This run uses the ASAP7 PDK with modified .lib files. The gates' delay, capacitance and power values were changed, so the results differ from those of the original ASAP7. The other PDK files (.lef, .gds, wire RC) are unchanged.

--- config.mk ---
export PLATFORM = asap7
export DESIGN_NAME = pipe_skid_register
export DESIGN_NICKNAME = d
export VERILOG_FILES = /design/src/rtl/pipe_skid_register.sv
export SDC_FILE = /design/constraint.sdc
export NUM_CORES = 1
export LEC_CHECK = 0
export BUFFER_PORTS_ARGS = -buffer_cell BUFx2_ASAP7_75t_R
export CORE_MARGIN = 1.2
export CORE_UTILIZATION = 50
export CORNER = TC
export CTS_CLUSTER_SIZE = 8
export DETAILED_ROUTE_END_ITERATION = 8
export PLACE_DENSITY_LB_ADDON = 0.05
export SYNTH_ARGS = -nofsm -noshare
export SYNTH_HDL_FRONTEND = slang
export SYNTH_SLANG_ARGS = --single-unit
export TC_NLDM_LIB_FILES = /design/modified/asap7sc7p5t_AO_RVT_TT_nldm_211120.lib /design/modified/asap7sc7p5t_INVBUF_RVT_TT_nldm_220122.lib /design/modified/asap7sc7p5t_OA_RVT_TT_nldm_211120.lib /design/modified/asap7sc7p5t_SIMPLE_RVT_TT_nldm_211120.lib /design/modified/asap7sc7p5t_SEQ_RVT_TT_nldm_220123.lib
--- constraint.sdc ---
# times in ps, capacitances in fF
create_clock -name clk -period 510 [get_ports clk]
set_input_delay 153 -clock clk [delete_from_list [all_inputs] [get_ports clk]]
set_output_delay 153 -clock clk [all_outputs]
set_load 0.5 [all_outputs]
--- src/rtl/pipe_skid_register.sv ---
// pipe_skid_register
//   Parametrised pipeline-stage register with a valid/ready handshake,
//   optional 2-entry skid buffer, synchronous flush with bubble insertion
//   and a saturating count of entries discarded by flush.
//
//   Ports
//     clk            : clock, all state updates on the rising edge
//     reset_n        : synchronous active-low reset
//     flush          : discard every held entry (and any push) this cycle
//     in_valid       : upstream presents an entry
//     in_ready       : this stage accepts an entry this cycle
//     in_data        : upstream data payload (never cleared)
//     in_ctrl        : upstream control payload (reads zero when empty)
//     out_valid      : head entry available downstream
//     out_ready      : downstream consumes the head entry this cycle
//     out_data       : head-entry data
//     out_ctrl       : head-entry control, all-zero when out_valid=0
//     occupancy      : number of held entries (0..2)
//     flush_drop_cnt : saturating count of valid entries dropped by flush
module pipe_skid_register #(
    parameter int DATA_W  = 64,
    parameter int CTRL_W  = 8,
    parameter int SKID_EN = 1,
    parameter int CNT_W   = 8
) (
    input  logic              clk,
    input  logic              reset_n,
    input  logic              flush,
    input  logic              in_valid,
    output logic              in_ready,
    input  logic [DATA_W-1:0] in_data,
    input  logic [CTRL_W-1:0] in_ctrl,
    output logic              out_valid,
    input  logic              out_ready,
    output logic [DATA_W-1:0] out_data,
    output logic [CTRL_W-1:0] out_ctrl,
    output logic [1:0]        occupancy,
    output logic [CNT_W-1:0]  flush_drop_cnt
);

    typedef enum logic [1:0] {
        EMPTY = 2'd0,
        ONE   = 2'd1,
        TWO   = 2'd2
    } state_t;

    state_t            state;
    state_t            state_nx;
    logic [DATA_W-1:0] main_data;
    logic [DATA_W-1:0] skid_data;
    logic [CTRL_W-1:0] main_ctrl;
    logic [CTRL_W-1:0] skid_ctrl;
    logic              push;
    logic              pop;
    logic              load_in_main;
    logic              load_skid_main;
    logic              load_in_skid;

    // Saturating add of the current occupancy onto the drop counter.
    function automatic logic [CNT_W-1:0] sat_add(input logic [CNT_W-1:0] cnt,
                                                  input logic [1:0]       inc);
        logic [CNT_W+1:0] sum;
        sum = {2'b00, cnt} + {{CNT_W{1'b0}}, inc};
        if (sum > {2'b00, {CNT_W{1'b1}}})
            return {CNT_W{1'b1}};
        return sum[CNT_W-1:0];
    endfunction

    assign push = in_valid & in_ready;
    assign pop  = out_valid & out_ready;

    // With the skid buffer, in_ready depends on state only, which breaks the
    // ready path from downstream. Without it, a consumed head frees the slot
    // in the same cycle.
    generate
        if (SKID_EN != 0) begin : g_skid
            assign in_ready = (state != TWO) & reset_n;
        end else begin : g_noskid
            assign in_ready = (~out_valid | out_ready) & reset_n;
        end
    endgenerate

    always_comb begin
        state_nx       = state;
        load_in_main   = 1'b0;
        load_skid_main = 1'b0;
        load_in_skid   = 1'b0;
        unique case (state)
            EMPTY: begin
                if (push) begin
                    state_nx     = ONE;
                    load_in_main = 1'b1;
                end
            end
            ONE: begin
                if (push && pop) begin
                    load_in_main = 1'b1;
                end else if (push && (SKID_EN != 0)) begin
                    state_nx     = TWO;
                    load_in_skid = 1'b1;
                end else if (pop) begin
                    state_nx = EMPTY;
                end
            end
            TWO: begin
                if (pop) begin
                    state_nx       = ONE;
                    load_skid_main = 1'b1;
                end
            end
            default: state_nx = EMPTY;
        endcase
        // Flush overrides any handshake: bubble in, push discarded.
        if (flush) begin
            state_nx       = EMPTY;
            load_in_main   = 1'b0;
            load_skid_main = 1'b0;
            load_in_skid   = 1'b0;
        end
    end

    always_ff @(posedge clk) begin
        if (!reset_n) begin
            state          <= EMPTY;
            main_ctrl      <= '0;
            skid_ctrl      <= '0;
            flush_drop_cnt <= '0;
        end else begin
            state <= state_nx;
            if (flush) begin
                main_ctrl      <= '0;
                skid_ctrl      <= '0;
                flush_drop_cnt <= sat_add(flush_drop_cnt, occupancy);
            end else begin
                if (load_in_main)
                    main_ctrl <= in_ctrl;
                else if (load_skid_main)
                    main_ctrl <= skid_ctrl;
                if (load_in_skid)
                    skid_ctrl <= in_ctrl;
            end
        end
    end

    // Head data has a defined reset value; it is otherwise never cleared.
    always_ff @(posedge clk) begin
        if (!reset_n) begin
            main_data <= '0;
        end else if (load_in_main) begin
            main_data <= in_data;
        end else if (load_skid_main) begin
            main_data <= skid_data;
        end
    end

    always_ff @(posedge clk) begin
        if (load_in_skid)
            skid_data <= in_data;
    end

    assign occupancy = state;
    assign out_valid = (state != EMPTY);
    assign out_data  = main_data;
    assign out_ctrl  = out_valid ? main_ctrl : '0;

endmodule

--- asap7_excerpts/config.mk ---
# Excerpt of asap7/config.mk
# A value set with ?= is a default, which the design's own settings replace.
export DONT_USE_CELLS          = *x1p*_ASAP7* *xp*_ASAP7*
export DONT_USE_CELLS          += SDF* ICG*
export IO_PLACER_H             ?= M4
export IO_PLACER_V             ?= M5
export PLACE_DENSITY ?= 0.60
export MIN_ROUTING_LAYER       ?= M2
export MIN_CLK_ROUTING_LAYER   ?= M4
export MAX_ROUTING_LAYER       ?= M7
--- asap7_excerpts/tech.lef ---
# Excerpt of asap7/lef/asap7_tech_1x_201209.lef
LAYER M2
  TYPE ROUTING ;
  DIRECTION HORIZONTAL ;
  WIDTH 0.018 ;
  PITCH 0.045 0.036 ;
END M2
LAYER M3
  TYPE ROUTING ;
  DIRECTION VERTICAL ;
  PITCH 0.036 ;
  WIDTH 0.018 ;
END M3
LAYER M4
  TYPE ROUTING ;
  DIRECTION HORIZONTAL ;
  PITCH 0.048 ;
  WIDTH 0.024 ;
END M4
LAYER M5
  TYPE ROUTING ;
  DIRECTION VERTICAL ;
  PITCH 0.048 ;
  WIDTH 0.024 ;
END M5
LAYER M6
  TYPE ROUTING ;
  DIRECTION HORIZONTAL ;
  PITCH 0.064 ;
  WIDTH 0.032 ;
END M6
LAYER M7
  TYPE ROUTING ;
  DIRECTION VERTICAL ;
  PITCH 0.064 ;
  WIDTH 0.032 ;
  TYPE ROUTING ;
  DIRECTION VERTICAL ;
END M7
# Excerpt of asap7/lef/asap7sc7p5t_28_R_1x_220121a.lef
SITE asap7sc7p5t
  CLASS CORE ;
  SIZE 0.054 BY 0.270 ;
END asap7sc7p5t
--- asap7_excerpts/setRC.tcl ---
# Excerpt of asap7/setRC.tcl
# kohm/um and fF/um, for estimates until the routed wires are extracted.
set_layer_rc -layer M2 -resistance 4.62311E-02 -capacitance 1.84542E-01
set_layer_rc -layer M3 -resistance 3.63251E-02 -capacitance 1.53955E-01
set_layer_rc -layer M4 -resistance 2.03083E-02 -capacitance 1.89434E-01
set_layer_rc -layer M5 -resistance 1.93005E-02 -capacitance 1.71593E-01
set_layer_rc -layer M6 -resistance 1.18619E-02 -capacitance 1.76146E-01
set_layer_rc -layer M7 -resistance 1.25311E-02 -capacitance 1.47030E-01
set_wire_rc -signal -resistance 3.23151E-02 -capacitance 1.73323E-01
set_wire_rc -clock -resistance 5.13971E-02 -capacitance 1.44549E-01
--- asap7_excerpts/modified/cells.lib ---
/* modified .lib: these are not the original PDK's values */
/* Excerpt of the modified library that the flow read. It holds, for a selection of cell families,
   the type with the most instances after synthesis (run 1). Some cells of the worst setup path
   after synthesis (run 1) are included. Delay tables are given for some arcs of that path, cut to
   the rows and columns near its slews and loads. Further tables are examples, with their first few
   index points only. Units and nominal conditions, the same in each file, are given once. Other
   cells, attributes and tables are omitted. */
/* /design/modified/asap7sc7p5t_AO_RVT_TT_nldm_211120.lib (modified) */
library (asap7sc7p5t_AO_RVT_TT_nldm_211120) {
  delay_model : table_lookup;
  capacitive_load_unit (1,ff);
  leakage_power_unit : "1pW";
  time_unit : "1ps";
  voltage_unit : "1V";
  nom_voltage : 0.7;
  lu_table_template (delay_template_7x7_x1) {
    variable_1 : input_net_transition;
    variable_2 : total_output_net_capacitance;
  }
  power_lut_template (power_template_7x7_x1) {
    variable_1 : input_transition_time;
    variable_2 : total_output_net_capacitance;
  }
  cell (AO32x1_ASAP7_75t_R) {
    area : 0.11664;
    leakage_power () {
      value : 92.7794;
    }
    pin (Y) {
      direction : output;
      function : "(A1 * A2 * A3) + (B1 * B2)";
      max_capacitance : 46.08;
      timing () {
        related_pin : "A1";
        timing_sense : positive_unate;
        timing_type : combinational;
        cell_rise (delay_template_7x7_x1) {
          index_1 ("5, 10, 20");
          index_2 ("0.72, 1.44");
          values ( \
            "24.36, 28.4002", \
            "25.7836, 29.8829", \
            "29.1611, 33.2495" \
          );
        }
      }
      internal_power () {
        related_pin : "B2";
        when : "(!A1 * !A2 * !A3 * B1)";
        rise_power (power_template_7x7_x1) {
          index_1 ("5, 10, 20");
          index_2 ("0.72, 1.44, 2.88");
          values ( \
            "0.121225, 0.125622, 0.130152", \
            "0.118247, 0.122593, 0.127237", \
            "0.113676, 0.116923, 0.120355" \
          );
        }
      }
    }
    pin (A1) {
      direction : input;
      capacitance : 0.457183;
      rise_capacitance : 0.453645;
      fall_capacitance : 0.457183;
    }
    pin (A2) {
      direction : input;
      capacitance : 0.379354;
      rise_capacitance : 0.379354;
      fall_capacitance : 0.375996;
    }
    pin (A3) {
      direction : input;
      capacitance : 0.423448;
      rise_capacitance : 0.423448;
      fall_capacitance : 0.419556;
    }
    pin (B1) {
      direction : input;
      capacitance : 0.403176;
      rise_capacitance : 0.403176;
      fall_capacitance : 0.403164;
    }
    pin (B2) {
      direction : input;
      capacitance : 0.365031;
      rise_capacitance : 0.365031;
      fall_capacitance : 0.359881;
    }
  }
}
/* /design/modified/asap7sc7p5t_INVBUF_RVT_TT_nldm_220122.lib (modified) */
library (asap7sc7p5t_INVBUF_RVT_TT_nldm_211120) {
  lu_table_template (delay_template_7x7_x1) {
    variable_1 : input_net_transition;
    variable_2 : total_output_net_capacitance;
  }
  cell (BUFx2_ASAP7_75t_R) {
    area : 0.0729;
    leakage_power () {
      value : 159.618;
    }
    pin (Y) {
      direction : output;
      function : "A";
      max_capacitance : 92.16;
      timing () {
        related_pin : "A";
        timing_sense : positive_unate;
        timing_type : combinational;
        cell_rise (delay_template_7x7_x1) {
          index_1 ("5, 10, 20, 40, 80");
          index_2 ("2.88, 5.76, 11.52");
          values ( \
            "19.47, 25.2144, 36.212", \
            "21.1121, 26.9619, 37.894", \
            "24.2392, 29.9583, 40.8879", \
            "29.488, 35.2668, 46.2431", \
            "36.5636, 42.3843, 53.4195" \
          );
        }
      }
    }
    pin (A) {
      direction : input;
      capacitance : 0.598392;
      rise_capacitance : 0.598392;
      fall_capacitance : 0.598338;
    }
  }
  cell (INVx1_ASAP7_75t_R) {
    area : 0.04374;
    leakage_power () {
      value : 68.5528;
    }
    pin (Y) {
      direction : output;
      function : "!A";
      max_capacitance : 46.08;
      timing () {
        related_pin : "A";
        timing_sense : negative_unate;
        timing_type : combinational;
        cell_rise (delay_template_7x7_x1) {
          index_1 ("5, 10");
          index_2 ("0.72, 1.44, 2.88");
          values ( \
            "8.42672, 12.0063, 19.0021", \
            "10.6132, 14.1714, 21.1217" \
          );
        }
      }
    }
    pin (A) {
      direction : input;
      capacitance : 0.669522;
      rise_capacitance : 0.669522;
      fall_capacitance : 0.669219;
    }
  }
}
/* /design/modified/asap7sc7p5t_OA_RVT_TT_nldm_211120.lib (modified) */
library (asap7sc7p5t_OA_RVT_TT_nldm_211120) {
  lu_table_template (delay_template_7x7_x1) {
    variable_1 : input_net_transition;
    variable_2 : total_output_net_capacitance;
  }
  power_lut_template (power_template_7x7_x1) {
    variable_1 : input_transition_time;
    variable_2 : total_output_net_capacitance;
  }
  cell (OA211x2_ASAP7_75t_R) {
    area : 0.11664;
    pin (Y) {
      direction : output;
      function : "(A1 * B * C) + (A2 * B * C)";
      max_capacitance : 92.16;
      timing () {
        related_pin : "A2";
        timing_sense : positive_unate;
        timing_type : combinational;
        cell_rise (delay_template_7x7_x1) {
          index_1 ("20, 40, 80");
          index_2 ("1.44, 2.88");
          values ( \
            "38.6879, 44.0658", \
            "45.9346, 51.2403", \
            "55.9517, 61.4324" \
          );
        }
      }
    }
    pin (A1) {
      direction : input;
      capacitance : 0.512497;
      rise_capacitance : 0.507279;
      fall_capacitance : 0.512497;
    }
    pin (A2) {
      direction : input;
      capacitance : 0.542753;
      rise_capacitance : 0.542484;
      fall_capacitance : 0.542753;
    }
    pin (B) {
      direction : input;
      capacitance : 0.413503;
      rise_capacitance : 0.413503;
      fall_capacitance : 0.406926;
    }
    pin (C) {
      direction : input;
      capacitance : 0.424677;
      rise_capacitance : 0.424677;
      fall_capacitance : 0.415649;
    }
  }
  cell (OA21x2_ASAP7_75t_R) {
    area : 0.10206;
    leakage_power () {
      value : 113.806;
    }
    pin (Y) {
      direction : output;
      function : "(A1 * B) + (A2 * B)";
      max_capacitance : 92.16;
      internal_power () {
        related_pin : "B";
        when : "(!A1 * A2)";
        rise_power (power_template_7x7_x1) {
          index_1 ("5, 10, 20");
          index_2 ("1.44, 2.88");
          values ( \
            "0.185363, 0.19432", \
            "0.181411, 0.190098", \
            "0.176945, 0.180967" \
          );
        }
      }
    }
    pin (A1) {
      direction : input;
      capacitance : 0.582418;
      rise_capacitance : 0.574502;
      fall_capacitance : 0.582418;
    }
    pin (A2) {
      direction : input;
      capacitance : 0.614136;
      rise_capacitance : 0.61312;
      fall_capacitance : 0.614136;
    }
    pin (B) {
      direction : input;
      capacitance : 0.601287;
      rise_capacitance : 0.601287;
      fall_capacitance : 0.593367;
    }
  }
}
/* /design/modified/asap7sc7p5t_SIMPLE_RVT_TT_nldm_211120.lib (modified) */
library (asap7sc7p5t_SIMPLE_RVT_TT_nldm_211120) {
  lu_table_template (delay_template_7x7_x1) {
    variable_1 : input_net_transition;
    variable_2 : total_output_net_capacitance;
  }
  cell (AND2x4_ASAP7_75t_R) {
    area : 0.1458;
    pin (Y) {
      direction : output;
      function : "(A * B)";
      max_capacitance : 184.32;
      timing () {
        related_pin : "A";
        timing_sense : positive_unate;
        timing_type : combinational;
        cell_rise (delay_template_7x7_x1) {
          index_1 ("20, 40");
          index_2 ("2.88, 5.76, 11.52");
          values ( \
            "27.7237, 32.1345, 39.8639", \
            "32.3158, 36.8653, 44.6708" \
          );
        }
      }
    }
    pin (A) {
      direction : input;
      capacitance : 1.02282;
      rise_capacitance : 1.02282;
      fall_capacitance : 1.00014;
    }
    pin (B) {
      direction : input;
      capacitance : 0.986417;
      rise_capacitance : 0.98545;
      fall_capacitance : 0.986417;
    }
  }
  cell (AND3x1_ASAP7_75t_R) {
    area : 0.08748;
    leakage_power () {
      value : 86.6536;
    }
    pin (Y) {
      direction : output;
      function : "(A * B * C)";
      max_capacitance : 46.08;
      timing () {
        related_pin : "B";
        timing_sense : positive_unate;
        timing_type : combinational;
        cell_rise (delay_template_7x7_x1) {
          index_1 ("20, 40");
          index_2 ("0.72, 1.44, 2.88");
          values ( \
            "32.4251, 36.9979, 44.9234", \
            "37.2146, 41.9441, 49.9904" \
          );
        }
      }
    }
    pin (A) {
      direction : input;
      capacitance : 0.589755;
      rise_capacitance : 0.589102;
      fall_capacitance : 0.589755;
    }
    pin (B) {
      direction : input;
      capacitance : 0.553015;
      rise_capacitance : 0.553015;
      fall_capacitance : 0.541101;
    }
    pin (C) {
      direction : input;
      capacitance : 0.55229;
      rise_capacitance : 0.55229;
      fall_capacitance : 0.539277;
    }
  }
  cell (FAx1_ASAP7_75t_R) {
    area : 0.20412;
    leakage_power () {
      value : 205.823;
    }
    pin (CON) {
      direction : output;
      function : "(!A * !B) + (!A * !CI) + (!B * !CI)";
      max_capacitance : 46.08;
      timing () {
        related_pin : "A";
        timing_sense : negative_unate;
        timing_type : combinational;
        cell_rise (delay_template_7x7_x1) {
          index_1 ("5, 10");
          index_2 ("0.72, 1.44");
          values ( \
            "21.9551, 28.3955", \
            "23.7839, 30.2858" \
          );
        }
      }
    }
    pin (SN) {
      direction : output;
      function : "(A * B * !CI) + (A * !B * CI) + (!A * B * CI) + (!A * !B * !CI)";
      max_capacitance : 46.08;
    }
    pin (A) {
      direction : input;
      capacitance : 1.71734;
      rise_capacitance : 1.71389;
      fall_capacitance : 1.71734;
    }
    pin (B) {
      direction : input;
      capacitance : 1.87691;
      rise_capacitance : 1.87611;
      fall_capacitance : 1.87691;
    }
    pin (CI) {
      direction : input;
      capacitance : 1.40479;
      rise_capacitance : 1.40276;
      fall_capacitance : 1.40479;
    }
  }
  cell (NAND2x1_ASAP7_75t_R) {
    area : 0.08748;
    leakage_power () {
      value : 67.5143;
    }
    pin (Y) {
      direction : output;
      function : "(!A) + (!B)";
      max_capacitance : 46.08;
      timing () {
        related_pin : "A";
        timing_sense : negative_unate;
        timing_type : combinational;
        cell_rise (delay_template_7x7_x1) {
          index_1 ("5, 10, 20");
          index_2 ("0.72, 1.44, 2.88");
          values ( \
            "11.1035, 14.2752, 20.4614", \
            "12.939, 16.2148, 22.3803", \
            "16.8532, 20.0673, 26.3093" \
          );
        }
      }
    }
    pin (A) {
      direction : input;
      capacitance : 1.02979;
      rise_capacitance : 1.02979;
      fall_capacitance : 0.99213;
    }
    pin (B) {
      direction : input;
      capacitance : 1.02994;
      rise_capacitance : 1.0284;
      fall_capacitance : 1.02994;
    }
  }
  cell (NOR2x1_ASAP7_75t_R) {
    area : 0.08748;
    leakage_power () {
      value : 57.444;
    }
    pin (Y) {
      direction : output;
      function : "(!A * !B)";
      max_capacitance : 46.08;
      timing () {
        related_pin : "A";
        timing_sense : negative_unate;
        timing_type : combinational;
        cell_rise (delay_template_7x7_x1) {
          index_1 ("5, 10");
          index_2 ("0.72, 1.44");
          values ( \
            "12.7247, 16.5714", \
            "14.7862, 18.6633" \
          );
        }
      }
    }
    pin (A) {
      direction : input;
      capacitance : 0.981333;
      rise_capacitance : 0.944468;
      fall_capacitance : 0.981333;
    }
    pin (B) {
      direction : input;
      capacitance : 0.996836;
      rise_capacitance : 0.996836;
      fall_capacitance : 0.994416;
    }
  }
  cell (OR2x2_ASAP7_75t_R) {
    area : 0.08748;
    leakage_power () {
      value : 108.134;
    }
    pin (Y) {
      direction : output;
      function : "(A) + (B)";
      max_capacitance : 92.16;
      timing () {
        related_pin : "A";
        timing_sense : positive_unate;
        timing_type : combinational;
        cell_rise (delay_template_7x7_x1) {
          index_1 ("5, 10, 20");
          index_2 ("1.44, 2.88, 5.76");
          values ( \
            "23.9233, 28.2856, 36.0891", \
            "26.2044, 30.5873, 38.3944", \
            "30.5585, 34.8847, 42.6886" \
          );
        }
      }
    }
    pin (A) {
      direction : input;
      capacitance : 0.461112;
      rise_capacitance : 0.450867;
      fall_capacitance : 0.461112;
    }
    pin (B) {
      direction : input;
      capacitance : 0.473895;
      rise_capacitance : 0.473895;
      fall_capacitance : 0.472799;
    }
  }
  cell (XNOR2x2_ASAP7_75t_R) {
    area : 0.16038;
    leakage_power () {
      value : 158.48;
    }
    pin (Y) {
      direction : output;
      function : "(A * B) + (!A * !B)";
      max_capacitance : 92.16;
      timing () {
        related_pin : "A";
        timing_sense : positive_unate;
        timing_type : combinational;
        when : "B";
        cell_rise (delay_template_7x7_x1) {
          index_1 ("5, 10, 20");
          index_2 ("1.44, 2.88");
          values ( \
            "25.2488, 29.5099", \
            "26.5801, 30.8406", \
            "29.1722, 33.4186" \
          );
        }
      }
    }
    pin (A) {
      direction : input;
      capacitance : 1.11855;
      rise_capacitance : 1.11365;
      fall_capacitance : 1.11855;
    }
    pin (B) {
      direction : input;
      capacitance : 1.0814;
      rise_capacitance : 1.0814;
      fall_capacitance : 0.961135;
    }
  }
}
/* /design/modified/asap7sc7p5t_SEQ_RVT_TT_nldm_220123.lib (modified) */
library (asap7sc7p5t_SEQ_RVT_TT_nldm_220123) {
  lu_table_template (delay_template_7x7) {
    variable_1 : input_net_transition;
    variable_2 : total_output_net_capacitance;
  }
  power_lut_template (passive_power_template_7x1) {
    variable_1 : input_transition_time;
  }
  cell (DFFHQNx1_ASAP7_75t_R) {
    area : 0.2916;
    leakage_power () {
      value : 199.871;
    }
    pin (QN) {
      direction : output;
      function : "IQN";
      max_capacitance : 46.08;
      timing () {
        related_pin : "CLK";
        timing_sense : non_unate;
        timing_type : rising_edge;
        cell_rise (delay_template_7x7) {
          index_1 ("5, 10, 20");
          index_2 ("0.72, 1.44");
          values ( \
            "68.453, 75.5674", \
            "70.9725, 78.095", \
            "75.7296, 82.8541" \
          );
        }
      }
    }
    pin (CLK) {
      direction : input;
      capacitance : 0.43201;
      rise_capacitance : 0.431765;
      fall_capacitance : 0.43201;
      internal_power () {
        when : "(!D * !QN)";
        fall_power (passive_power_template_7x1) {
          index_1 ("5, 10");
          values ( \
            "0.74025, 0.735822" \
          );
        }
      }
    }
    pin (D) {
      direction : input;
      capacitance : 0.508528;
      rise_capacitance : 0.508528;
      fall_capacitance : 0.505692;
    }
    ff (IQN,IQNN) {
      clocked_on : "CLK";
      next_state : "!D";
    }
  }
}
Results with the modified .lib:
# Word-level counts from Yosys, hierarchy flattened
# Index checks and enable logic that the tools add are counted.
# word_totals
regBits	154
in_bits	77
word_cells	51
# classes
n_addsub	1
n_lt_le_gt_ge	1
n_eq_ne	7
n_mux	26
n_bitwise	4
reduce_logical	6
# ops
op	count
64-bit 2-to-1 mux	2
8-bit 2-to-1 mux	5
1-bit 2-to-1 mux	12
2-bit 2-to-1 mux	5
8-bit by 2-bit adder with 9-bit output	1
9-bit by 8-bit > comparator with 1-bit output, second input constant	1
2-bit != test, second input constant	4
2-bit case mux with 3 select lines	1
4-bit AND reduction	1
2-bit nonzero test	2
1-bit bitwise AND	3
3-bit != test, second input constant	1
2-bit by 1-bit == test with 1-bit output, second input constant	1
2-bit == test, second input constant	1
2-bit zero test	1
1-bit case mux with 2 select lines	1
2-bit OR reduction	1
1-bit logical AND	1
1-bit inverter	1

# Depth between registers and ports, before layout
# Gate-level depths: netlist (run 1).
# depth
ltp_word	8
depth_mapped	6

# Least setup slack after synthesis (run 1)
# Ideal clock, no wire load.
# synth_path
path_type	input-to-reg
from	input reset_n
to	register skid_ctrl[2]
t_arrival_ps	338.6
required_ps	479.9
setup_slack_ps	141.3
stages	6
n_path_buf	3
cell_sequence	BUFx2 -> AND3x1 -> BUFx2 -> AND2x4 -> BUFx2 -> OA211x2
# synth_via
elab_chain_cells	6
# synth_lines
item	line	source
start: declaration	27	input logic reset_n,
1-bit bitwise AND	77	assign in_ready = (state != TWO) & reset_n;
1-bit bitwise AND	69	assign push = in_valid & in_ready;
1-bit 2-to-1 mux or 1-bit logical AND (tied branches)	98, 96	
1-bit 2-to-1 mux	96	if (push && pop) begin
1-bit 2-to-1 mux	88	unique case (state)
1-bit 2-to-1 mux	114	if (flush) begin
end signal: assignment	140	skid_ctrl <= in_ctrl;
end: declaration	52	logic [CTRL_W-1:0] skid_ctrl;
# Several ways; a longest one is shown, not always the timed one.
# A chain may end at the register's enable or synchronous reset.

# Worst setup path after layout (run 1)
# layout_path
from	register state[1], in the netlist occupancy[1]
to	output in_ready
# layout_via
elab_chain_cells	2
# layout_lines
item	line	source
start: declaration	47	state_t state;
start signal: assignment	129	state <= state_nx;
2-bit != test	77	
1-bit bitwise AND	77	
end: declaration	30	output logic in_ready,
# No other way between the ends.

# The excerpt's cells in the synthesized netlist (run 1)
# synth_cell_usage
lib_cell	count	total_area_um2
INVx1	158	6.911
DFFHQNx1	154	44.906
OA21x2	77	7.859
AND3x1	76	6.648
AO32x1	72	8.398
BUFx2	54	3.937
NOR2x1	14	1.225
OA211x2	10	1.166
OR2x2	10	0.875
XNOR2x2	4	0.642
NAND2x1	4	0.350
FAx1	1	0.204
AND2x4	1	0.146
other types (9)	157	13.953
total	792	97.219

# Cell delays on the worst setup path before layout (run 1)
# Ideal clock, no wire load.
# synth_path_start
path_type	input-to-reg
input_arrival_ps	153.0
# synth_arcs
lib_cell	arc	edges	in_slew_ps	fanout	load_fF	cell_delay_ps	t_out_ps
BUFx2	A -> Y	rise -> rise	0.0	10	5.69	23.3	176.3
AND3x1	B -> Y	rise -> rise	27.2	1	0.60	33.4	209.7
BUFx2	A -> Y	rise -> rise	14.9	10	5.97	28.8	238.5
AND2x4	A -> Y	rise -> rise	28.3	9	5.27	33.4	271.9
BUFx2	A -> Y	rise -> rise	21.2	10	5.33	29.4	301.3
OA211x2	A2 -> Y	rise -> rise	25.8	1	0.51	37.3	338.6
# synth_capture
t_arrival_ps	338.6
required_ps	479.9
setup_slack_ps	141.3

Results with the modified .lib:
==> out/results.txt, run 1 <==
outcome - completed
setup TNS - 0 ps
io pins - 161
CP startpoint - occupancy[1]$_SDFFE_PP0P_
Peak VDD IR - 2.501 mV
nets - 999
hold_buf cts - 0
Post-DRT Antenna Nets - 0
Power, Total - 977.6 uW
Buf+Inv Stages, Crit Path - 2
Synth cell types - 22
Least-Margin Pin Slew - 168.3 ps
clk sinks - 154
Initial DRC Count - 194
Relative slew margins - 47.40%
CP peak stage delay - 114 ps
Crit path required time - 357 ps
Min Hold Slack - 87.43 ps
hold path startpoint - in_data[51]
Int Power - 789.6 uW
Yosys warnings - 1
synthesized-area fraction occupied by and/or/nand/nor cells - 16.74%
Fin. Hold Viols - 0
post-CTS resize count - 0
Setup Buffers After CTS - 0
core area - 191.1 um2
Vias/cell - 7.327
FFs w/ async S/R, synth - 0%
die area - 267.1 um2
DPL Wire Length - 1459 um
post-synthesis adder-cell area fraction - 0.2100%
Residual DRC - 0
WL M2 - 841 um
Switching Fraction - 19.23%
largest net degree at the start of global routing - 74
Tmin final - 469.8 ps
CTS tree - built
# fillers - 1033
clock share of power - 34.0%
RSZ-0062 raised after global routing - false
crit path capture type - primary output
HP Class - in2reg
final worst-path cycle share - 92.11%
P_sw - 188.0 uW
Worst Path Max Fanout - 7
Yosys reg bits - 154
PortBufs - 160
critical path startpoint category - register
Max Slew Vio Count - 0
reg2reg start - occupancy[1]$_SDFFE_PP0P_
Power Density - 8634 nW/um2
area grow syn2layout - 16.47%
Arr. time, crit path - 317 ps
final core utilization - 59.25%
Overflow after GRT - 0
fraction of layout cells with a size suffix above 1 - 40.58%
Skew-Pair Late Insertion Delay - 82 ps
XOR/XNOR share of the synthesized area - 0.6599%
GPL Wtd Cong - 0.5494
vias in the first global route - 7306
synthesized area per cell - 0.1228 um2
CP cell instances - INVx1, AND2x2, NOR2x1, BUFx2
CTS Buf Count - 17
global-route wire length before repair - 3588 um
clk buf depth - 2
kind of critical path - reg2out
Post-Synthesis Cells - 792
family with the most delay on the worst path - flip-flops
ys flop type - DFFHQNx1
Compound-Gate Fraction of Synth Area - 24.18%
Die Wd - 16.34 um
clock-pin slew on the worst setup and hold paths - 16 ps
DR WL M4 - 252 um
die height - 16.34 um
Crit-path slowest cell - DFFHQNx1
Antenna Cells - 0
Setup Skew - 5.407 ps
Root Buffer - BUFx4
largest family of logic cells by synthesized area - compound AO/OA/AOI/OAI gates
DR vias - 7591
Combinational Power Share - 12.1%
sequential share of power - 53.9%
static leakage - 0.1039 uW
WL/cell - 2.230 um
routed wl M3 - 1118 um
final setup vio count - 0
first drt pass iteration count - 4
initial core utilization - 50.87%
Syn Nets - 870
Routed WL - 2310 um
sequential share of the synthesized area - 46.19%
f_max - 2129 MHz
Max Cap Viol - 0
# rows - 51
Post-Syn Area - 97.22 um2
htree depth - 4
Tot GR Track Use - 10.39%
synthesized netlist by cell type, drive strengths merged (2+ instances only):
| master | n | area share, % |
|---|---|---|
| BUF | 63 | 4.9 |
| OR4 | 4 | 0.42 |
| AND2 | 72 | 6.5 |
| NOR2 | 14 | 1.3 |
| AND3 | 76 | 6.8 |
| XNOR2 | 4 | 0.66 |
| NAND2 | 4 | 0.36 |
| AO21 | 68 | 6.1 |
| OA211 | 10 | 1.2 |
| AO32 | 72 | 8.6 |
| OR2 | 10 | 0.90 |
| OR3 | 2 | 0.18 |
| INV | 158 | 7.1 |
| OA21 | 77 | 8.1 |
| DFFHQN | 154 | 46 |
routing by layer:
| metal | part of all wire (%) | GRT usage (%) |
|---|---|---|
| M7 | 0 | 0 |
| M6 | 0 | 0 |
| M5 | 4.2 | 3.290 |
| M4 | 11 | 3.339 |
| M3 | 48 | 21.49 |
| M2 | 36 | 22.42 |
cell families (layout without fill, tap and decap cells):
family	Yosys count	count (layout)
adders and majority gates	1	1
buffers and inverters	221	363
DFF	154	154
xor gates and xnor gates	4	4
AOI/OAI and AO/OA	228	228
and+or+nand+nor	184	184
final timing paths:
path	endpoint	slack, ps	cells after the start
min reg2reg	skid_ctrl[0]$_SDFFE_PP0P_	107	2
max reg2reg	out_data[24]$_SDFFE_PN0P_	133	5
min	skid_data[51]$_DFFE_PP_	87	2
max	in_ready	40	4
cell type report:
type | count | area, um2 | area share, %
multi-input combinational | 417 | 40.62 | 35.87
sequential | 154 | 44.91 | 39.66
inverter | 158 | 6.911 | 6.104
tap | 102 | 2.974 | 2.627
clock inverter | 10 | 0.6707 | 0.5923
clock buffer | 22 | 4.287 | 3.786
timing repair buffer | 173 | 12.86 | 11.36
cells in the final DEF, fill, tap and decap left out, types with 6 or more instances in the layout:
cell | synthesis | layout
BUFx2 | 54 | 161
INVx1 | 158 | 158
DFFHQNx1 | 154 | 154
OA21x2 | 77 | 77
AND3x1 | 76 | 76
AO32x1 | 72 | 72
AND2x2 | 71 | 71
AO21x1 | 68 | 68
BUFx10 | 0 | 16
NOR2x1 | 14 | 14
BUFx3 | 8 | 12
OR2x2 | 10 | 10
OA211x2 | 10 | 10
INVx3 | 0 | 6
worst register-to-register path: stages (launching register included):
cell and delay [ps]:
DFFHQNx1 114, AND2x2 42, AND3x1 39, BUFx3 74
AO32x1 59, OA21x2 30
flip-flops by register name (all words and copies together), names as in the netlist:
signal / flops
skid_data: 64
out_data: 64
flush_drop_cnt: 8
occupancy: 2
main_ctrl: 8
skid_ctrl: 8
stage by stage:
step | instances | worst slack [ps] | instance area, um2
CTS | 1036 | 41.32 | 113.2
global placement | 1004 | 83.22 | 108.3
detailed placement | 1004 | 79.34 | 108.3
finish | 1036 | 40.22 | 113.2
floorplan | 792 | 141.3 | 97.22
global route | 1036 | 28.04 | 113.2
power groups by stage:
stage	clock network, uW	registers [uW]	logic (uW)
detailed placement	0	541	118
global route	345	527	124
global placement	0	541	116
floorplan	0	540	92.6
finish	332	527	119
CTS	334	527	119
Power figures use the tool's default switching activity.
==> run 2: changes to the inputs <==
--- a/config.mk
+++ b/config.mk
@@ -6,11 +6,14 @@
 export NUM_CORES = 1
 export LEC_CHECK = 0
 export BUFFER_PORTS_ARGS = -buffer_cell BUFx2_ASAP7_75t_R
+export CELL_PAD_IN_SITES_DETAIL_PLACEMENT = 1
+export CELL_PAD_IN_SITES_GLOBAL_PLACEMENT = 1
 export CORE_MARGIN = 1.2
-export CORE_UTILIZATION = 50
+export CORE_UTILIZATION = 46
 export CORNER = TC
 export CTS_CLUSTER_SIZE = 8
 export DETAILED_ROUTE_END_ITERATION = 8
+export MAX_ROUTING_LAYER = M5
 export PLACE_DENSITY_LB_ADDON = 0.05
 export SYNTH_ARGS = -nofsm -noshare
 export SYNTH_HDL_FRONTEND = slang
Results with the modified .lib:
==> run 2 against run 1 <==
Critical path depth down 1. Sequential share of layout area about the same. Maximum frequency down 0.49%. Final cell count about the same. Die area up 7.4%. Core utilization down 4.6 points. Count of clock-buffer cells in the layout down 1. Global-route usage up 3.0 points. Via count up 0.40%. Combinational power about the same. Clock power about the same. Cell area about the same. Largest power group unchanged.
==> out/results.txt, run 2 (synthesis results as in run 1) <==
Residual DRC - 0
Fin. Hold Viols - 0
Antenna Cells - 0
Post-DRT Antenna Nets - 0
DPL Wire Length - 1557 um
Tot GR Track Use - 13.41%
most common cell after layout, fill and taps aside - BUFx2
clock share of power - 34.1%
clk sinks - 154
Max Cap Viol - 0
Tmin final - 472.1 ps
outcome - completed
static leakage - 0.1039 uW
# fillers - 1526
f_max - 2118 MHz
Root Buffer - BUFx4
setup TNS - 0 ps
initial core utilization - 46.94%
sequential share of power - 53.8%
final setup vio count - 0
Overflow after GRT - 0
Switching Fraction - 19.30%
hold_buf cts - 0
Vias/cell - 7.349
fraction of layout cells with a size suffix above 1 - 40.39%
Least-Margin Pin Slew - 166.2 ps
io pins - 161
Max Slew Vio Count - 0
post-CTS resize count - 0
Crit path required time - 357 ps
die area - 286.9 um2
vias in the first global route - 7543
Die Wd - 16.94 um
P_sw - 188.9 uW
Multi-input gate area - 40.62 um2
clock-pin slew on the worst setup and hold paths - 15 ps
crit path capture type - primary output
htree depth - 4
most frequent cells in the layout - BUFx2 (161), INVx1 (158), DFFHQNx1 (154)
Combinational Power Share - 12.1%
Setup Buffers After CTS - 0
Power, Total - 979.2 uW
Peak VDD IR - 2.472 mV
# rows - 53
nets - 998
final worst-path cycle share - 92.57%
core area - 207.1 um2
critical path startpoint category - register
first drt pass iteration count - 4
setup slack, reg-to-reg - 131 ps
CTS Buf Count - 17
die height - 16.94 um
Sequential cell area - 44.91 um2
hold path startpoint - in_data[57]
HP Class - in2reg
kind of critical path - reg2out
Worst Path Max Fanout - 9
Int Power - 790.1 uW
worst r2r path cells - 5
Power Density - 8649 nW/um2
Skew-Pair Late Insertion Delay - 82 ps
Min Hold Slack - 86.66 ps
Arr. time, crit path - 319 ps
GPL Wtd Cong - 0.5742
CP startpoint - occupancy[1]$_SDFFE_PP0P_
clk buf depth - 2
largest net degree at the start of global routing - 74
Routed WL - 2409 um
worst hold stages - 2
PortBufs - 160
DR vias - 7621
area grow syn2layout - 16.45%
Initial DRC Count - 176
WL/cell - 2.323 um
CTS tree - built
reg2reg start - occupancy[1]$_SDFFE_PP0P_
global-route wire length before repair - 3803 um
Relative slew margins - 48.06%
RSZ-0062 raised after global routing - false
Setup Skew - 5.044 ps
-- run 2: changes by cell type in the layout (fill, tap and decap cells not counted) --
| cell | change |
|---|---|
| BUFx16f | +1 |
| INVx3 | -1 |
| INVx2 | -1 |
| INVx6 | +1 |
| BUFx3 | -1 |
| BUFx8 | -2 |
-- run 2: worst max-delay path, stage by stage (launching register included) --
cell,delay (ps)
DFFHQNx1,111
AND2x2,73
NOR2x1,28
BUFx2,24
-- run 2: path summary, 6_finish.rpt --
check,end
worst max register to register,out_data[62]$_SDFFE_PN0P_
worst min register to register,skid_ctrl[7]$_SDFFE_PP0P_
worst max-delay path,out_ctrl[2]
worst min-delay path,skid_data[57]$_DFFE_PP_
-- run 2: layout make-up --
cell class / instances / share of cell area (%)
Sequential cell: 154 / 39.67
Clock buffer: 21 / 3.760
Clock inverter: 9 / 0.5795
Tap cell: 106 / 2.730
Inverter: 158 / 6.104
Multi-Input combinational cell: 417 / 35.88
Timing Repair Buffer: 172 / 11.28
-- run 2: layer usage --
| layer | up-vias | wire, um | GRT usage [%] |
|---|---|---|---|
| M1 | 2892 | - | - |
| M2 | 4167 | 964 | 23.18 |
| M3 | 454 | 1125 | 20.47 |
| M4 | 108 | 218 | 3.658 |
| M5 | 0 | 101 | 3.029 |
| M6 | 0 | 0 | - |
| M7 | - | 0 | - |
-- run 2: power groups by stage --
| stage | combinational [uW] | sequential (uW) | clock [uW] |
|---|---|---|---|
| final | 119 | 527 | 333 |
| after global routing | 125 | 527 | 348 |
| after CTS | 119 | 527 | 336 |
| after detailed placement | 118 | 541 | 0 |
| after global placement | 116 | 541 | 0 |
| after floorplan | 92.6 | 540 | 0 |
-- run 2: stage by stage --
stage / instance area [um2] / setup WS (ps) / cells / util, %
6_report: 113.2 / 37.90 / 1037 / 54.67
3_5_place_dp: 108.3 / 73.22 / 1007 / 52.30
5_1_grt: 113.2 / 21.74 / 1037 / 54.67
3_3_place_gp: 108.3 / 76.29 / 1007 / 52.30
4_1_cts: 113.2 / 36.14 / 1037 / 54.67
2_1_floorplan: 97.22 / 141.3 / 792 / -
==> run 3: changes to the inputs <==
==> constraint.sdc (replaced) <==
# times in ps, capacitances in fF
create_clock -name clk -period 510 [get_ports clk]
set_input_delay 0 -clock clk [delete_from_list [all_inputs] [get_ports clk]]
set_output_delay 0 -clock clk [all_outputs]
set_load 0.5 [all_outputs]
Results with the modified .lib:
==> run 3 against run 2 <==
Worst setup slack better by 56 ps. Clock power is 3% higher. Core utilization grew 12 points. Sequential power about the same. Combinational power up 57%. Global-route usage rose by 1.5 points. Cell area is 22% higher.
==> out/results.txt, run 3 (synthesis results as in run 1) <==
die height - 16.94 um
Max Slew Vio Count - 0
post-CTS resize count - 0
Setup Skew - 4.890 ps
Tot GR Track Use - 14.95%
Peak VDD IR - 2.547 mV
clk sinks - 154
DR vias - 9235
setup TNS - 0 ps
htree depth - 4
RSZ-0062 raised after global routing - false
Combinational Power Share - 17.7%
f_max - 2405 MHz
Worst Path Max Fanout - 34
sequential share of power - 50.0%
Crit path required time - 586 ps
Initial DRC Count - 186
initial core utilization - 46.94%
global-route wire length before repair - 4269 um
WL/cell - 2.304 um
most frequent cells in the layout - BUFx2 (501), INVx1 (158), DFFHQNx1 (154)
DPL Wire Length - 1556 um
CP peak stage delay - 111 ps
first drt pass iteration count - 4
CTS Buf Count - 17
Antenna Cells - 0
Buf+Inv Stages, Crit Path - 2
Vias/cell - 6.711
Crit-path slowest cell - OR4x1
P_sw - 217.2 uW
crit path capture type - register
Skew-Pair Late Insertion Delay - 82 ps
Cells after DPL - 1006
Post-DRT Antenna Nets - 0
clk buf depth - 2
most common cell after layout, fill and taps aside - BUFx2
Arr. time, crit path - 492 ps
Int Power - 838.7 uW
Residual DRC - 0
core area - 207.1 um2
kind of critical path - reg2reg
nets - 1336
Tmin final - 415.8 ps
GPL Wtd Cong - 0.6068
final setup vio count - 0
outcome - completed
vias in the first global route - 8796
clock-pin slew on the worst setup and hold paths - 15 ps
Least-Margin Pin Slew - 190.5 ps
final worst-path cycle share - 81.53%
Max Cap Viol - 0
Root Buffer - BUFx4
Overflow after GRT - 0
critical path startpoint category - register
area grow syn2layout - 41.84%
largest net degree at the start of global routing - 74
static leakage - 0.1337 uW
CTS tree - built
io pins - 161
Setup Buffers After CTS - 0
PortBufs - 160
Switching Fraction - 20.57%
Relative slew margins - 40.46%
Fin. Hold Viols - 0
# rows - 53
family with the most delay on the worst path - simple AND/OR/NAND/NOR gates
Routed WL - 3170 um
fin cells - 1376
fraction of layout cells with a size suffix above 1 - 56.30%
Power Density - 7658 nW/um2
die area - 286.9 um2
CP cell instances - OR2x2, OR4x1, BUFx6f, AND2x2, AO21x1, BUFx2
Die Wd - 16.94 um
clock share of power - 32.3%
HP Class - in2reg
run 3: routing by layer:
metal | wire length, um | global-route usage (%) | vias up
M6 | 0 | - | 0
M7 | 0 | - | -
M1 | - | - | 3569
M2 | 1095 | 23.83 | 4946
M4 | 293 | 3.795 | 115
M3 | 1677 | 24.90 | 605
M5 | 104 | 3.157 | 0
run 3: worst register-to-register path, stage by stage, from the launching register on:
cell      delay [ps]
DFFHQNx1         104
OR2x2             49
OR4x1            111
BUFx6f            53
AND2x2            46
AO21x1            27
BUFx2             21
run 3: cell type report:
type / instances / area, um2
inverter: 158 / 6.911
sequential: 154 / 44.91
tap: 106 / 3.091
clock buffer: 22 / 4.330
fill: 1772 / 69.20
timing repair buffer: 510 / 37.40
multi-input combinational: 417 / 40.62
clock inverter: 9 / 0.6415
run 3: what timing repair did:
item                                    CTS  global route
endpoints found under the setup margin    0             0
hold endpoints to repair                149           133
hold buffers                            208           131
run 3: power groups by stage:
stage	logic, uW	registers (uW)	clock network [uW]
floorplan	92.6	540	0
global placement	116	541	0
detailed placement	119	541	0
CTS	163	527	339
global route	195	528	353
finish	187	528	342
run 3: path summary, 6_finish.rpt:
kind	slack, ps	end	depth (start not counted)	from
worst max-delay path	94	skid_data[27]$_DFFE_PP_	6	occupancy[0]$_SDFFE_PP0P_
worst min-delay path	2	flush_drop_cnt[7]$_SDFFE_PN0P_	6	reset_n
worst max register to register	94	skid_data[27]$_DFFE_PP_	6	occupancy[0]$_SDFFE_PP0P_
worst min register to register	108	skid_ctrl[4]$_SDFFE_PP0P_	2	skid_ctrl[4]$_SDFFE_PP0P_
run 3: per-stage QoR:
| stage | utilization (%) | worst slack [ps] | hold WS, ps | power [uW] | area (um2) |
|---|---|---|---|---|---|
| 2_1_floorplan | - | 152.2 | 5.501 | 632.9 | 97.22 |
| 3_3_place_gp | 52.25 | 126.9 | 22.60 | 656.9 | 108.2 |
| 3_5_place_dp | 52.25 | 119.6 | 23.06 | 659.8 | 108.2 |
| 4_1_cts | 61.98 | 103.6 | -35.39 | 1029 | 128.3 |
| 5_1_grt | 66.59 | 81.45 | -1.563 | 1076 | 137.9 |
| 6_report | 66.59 | 94.19 | 1.818 | 1056 | 137.9 |
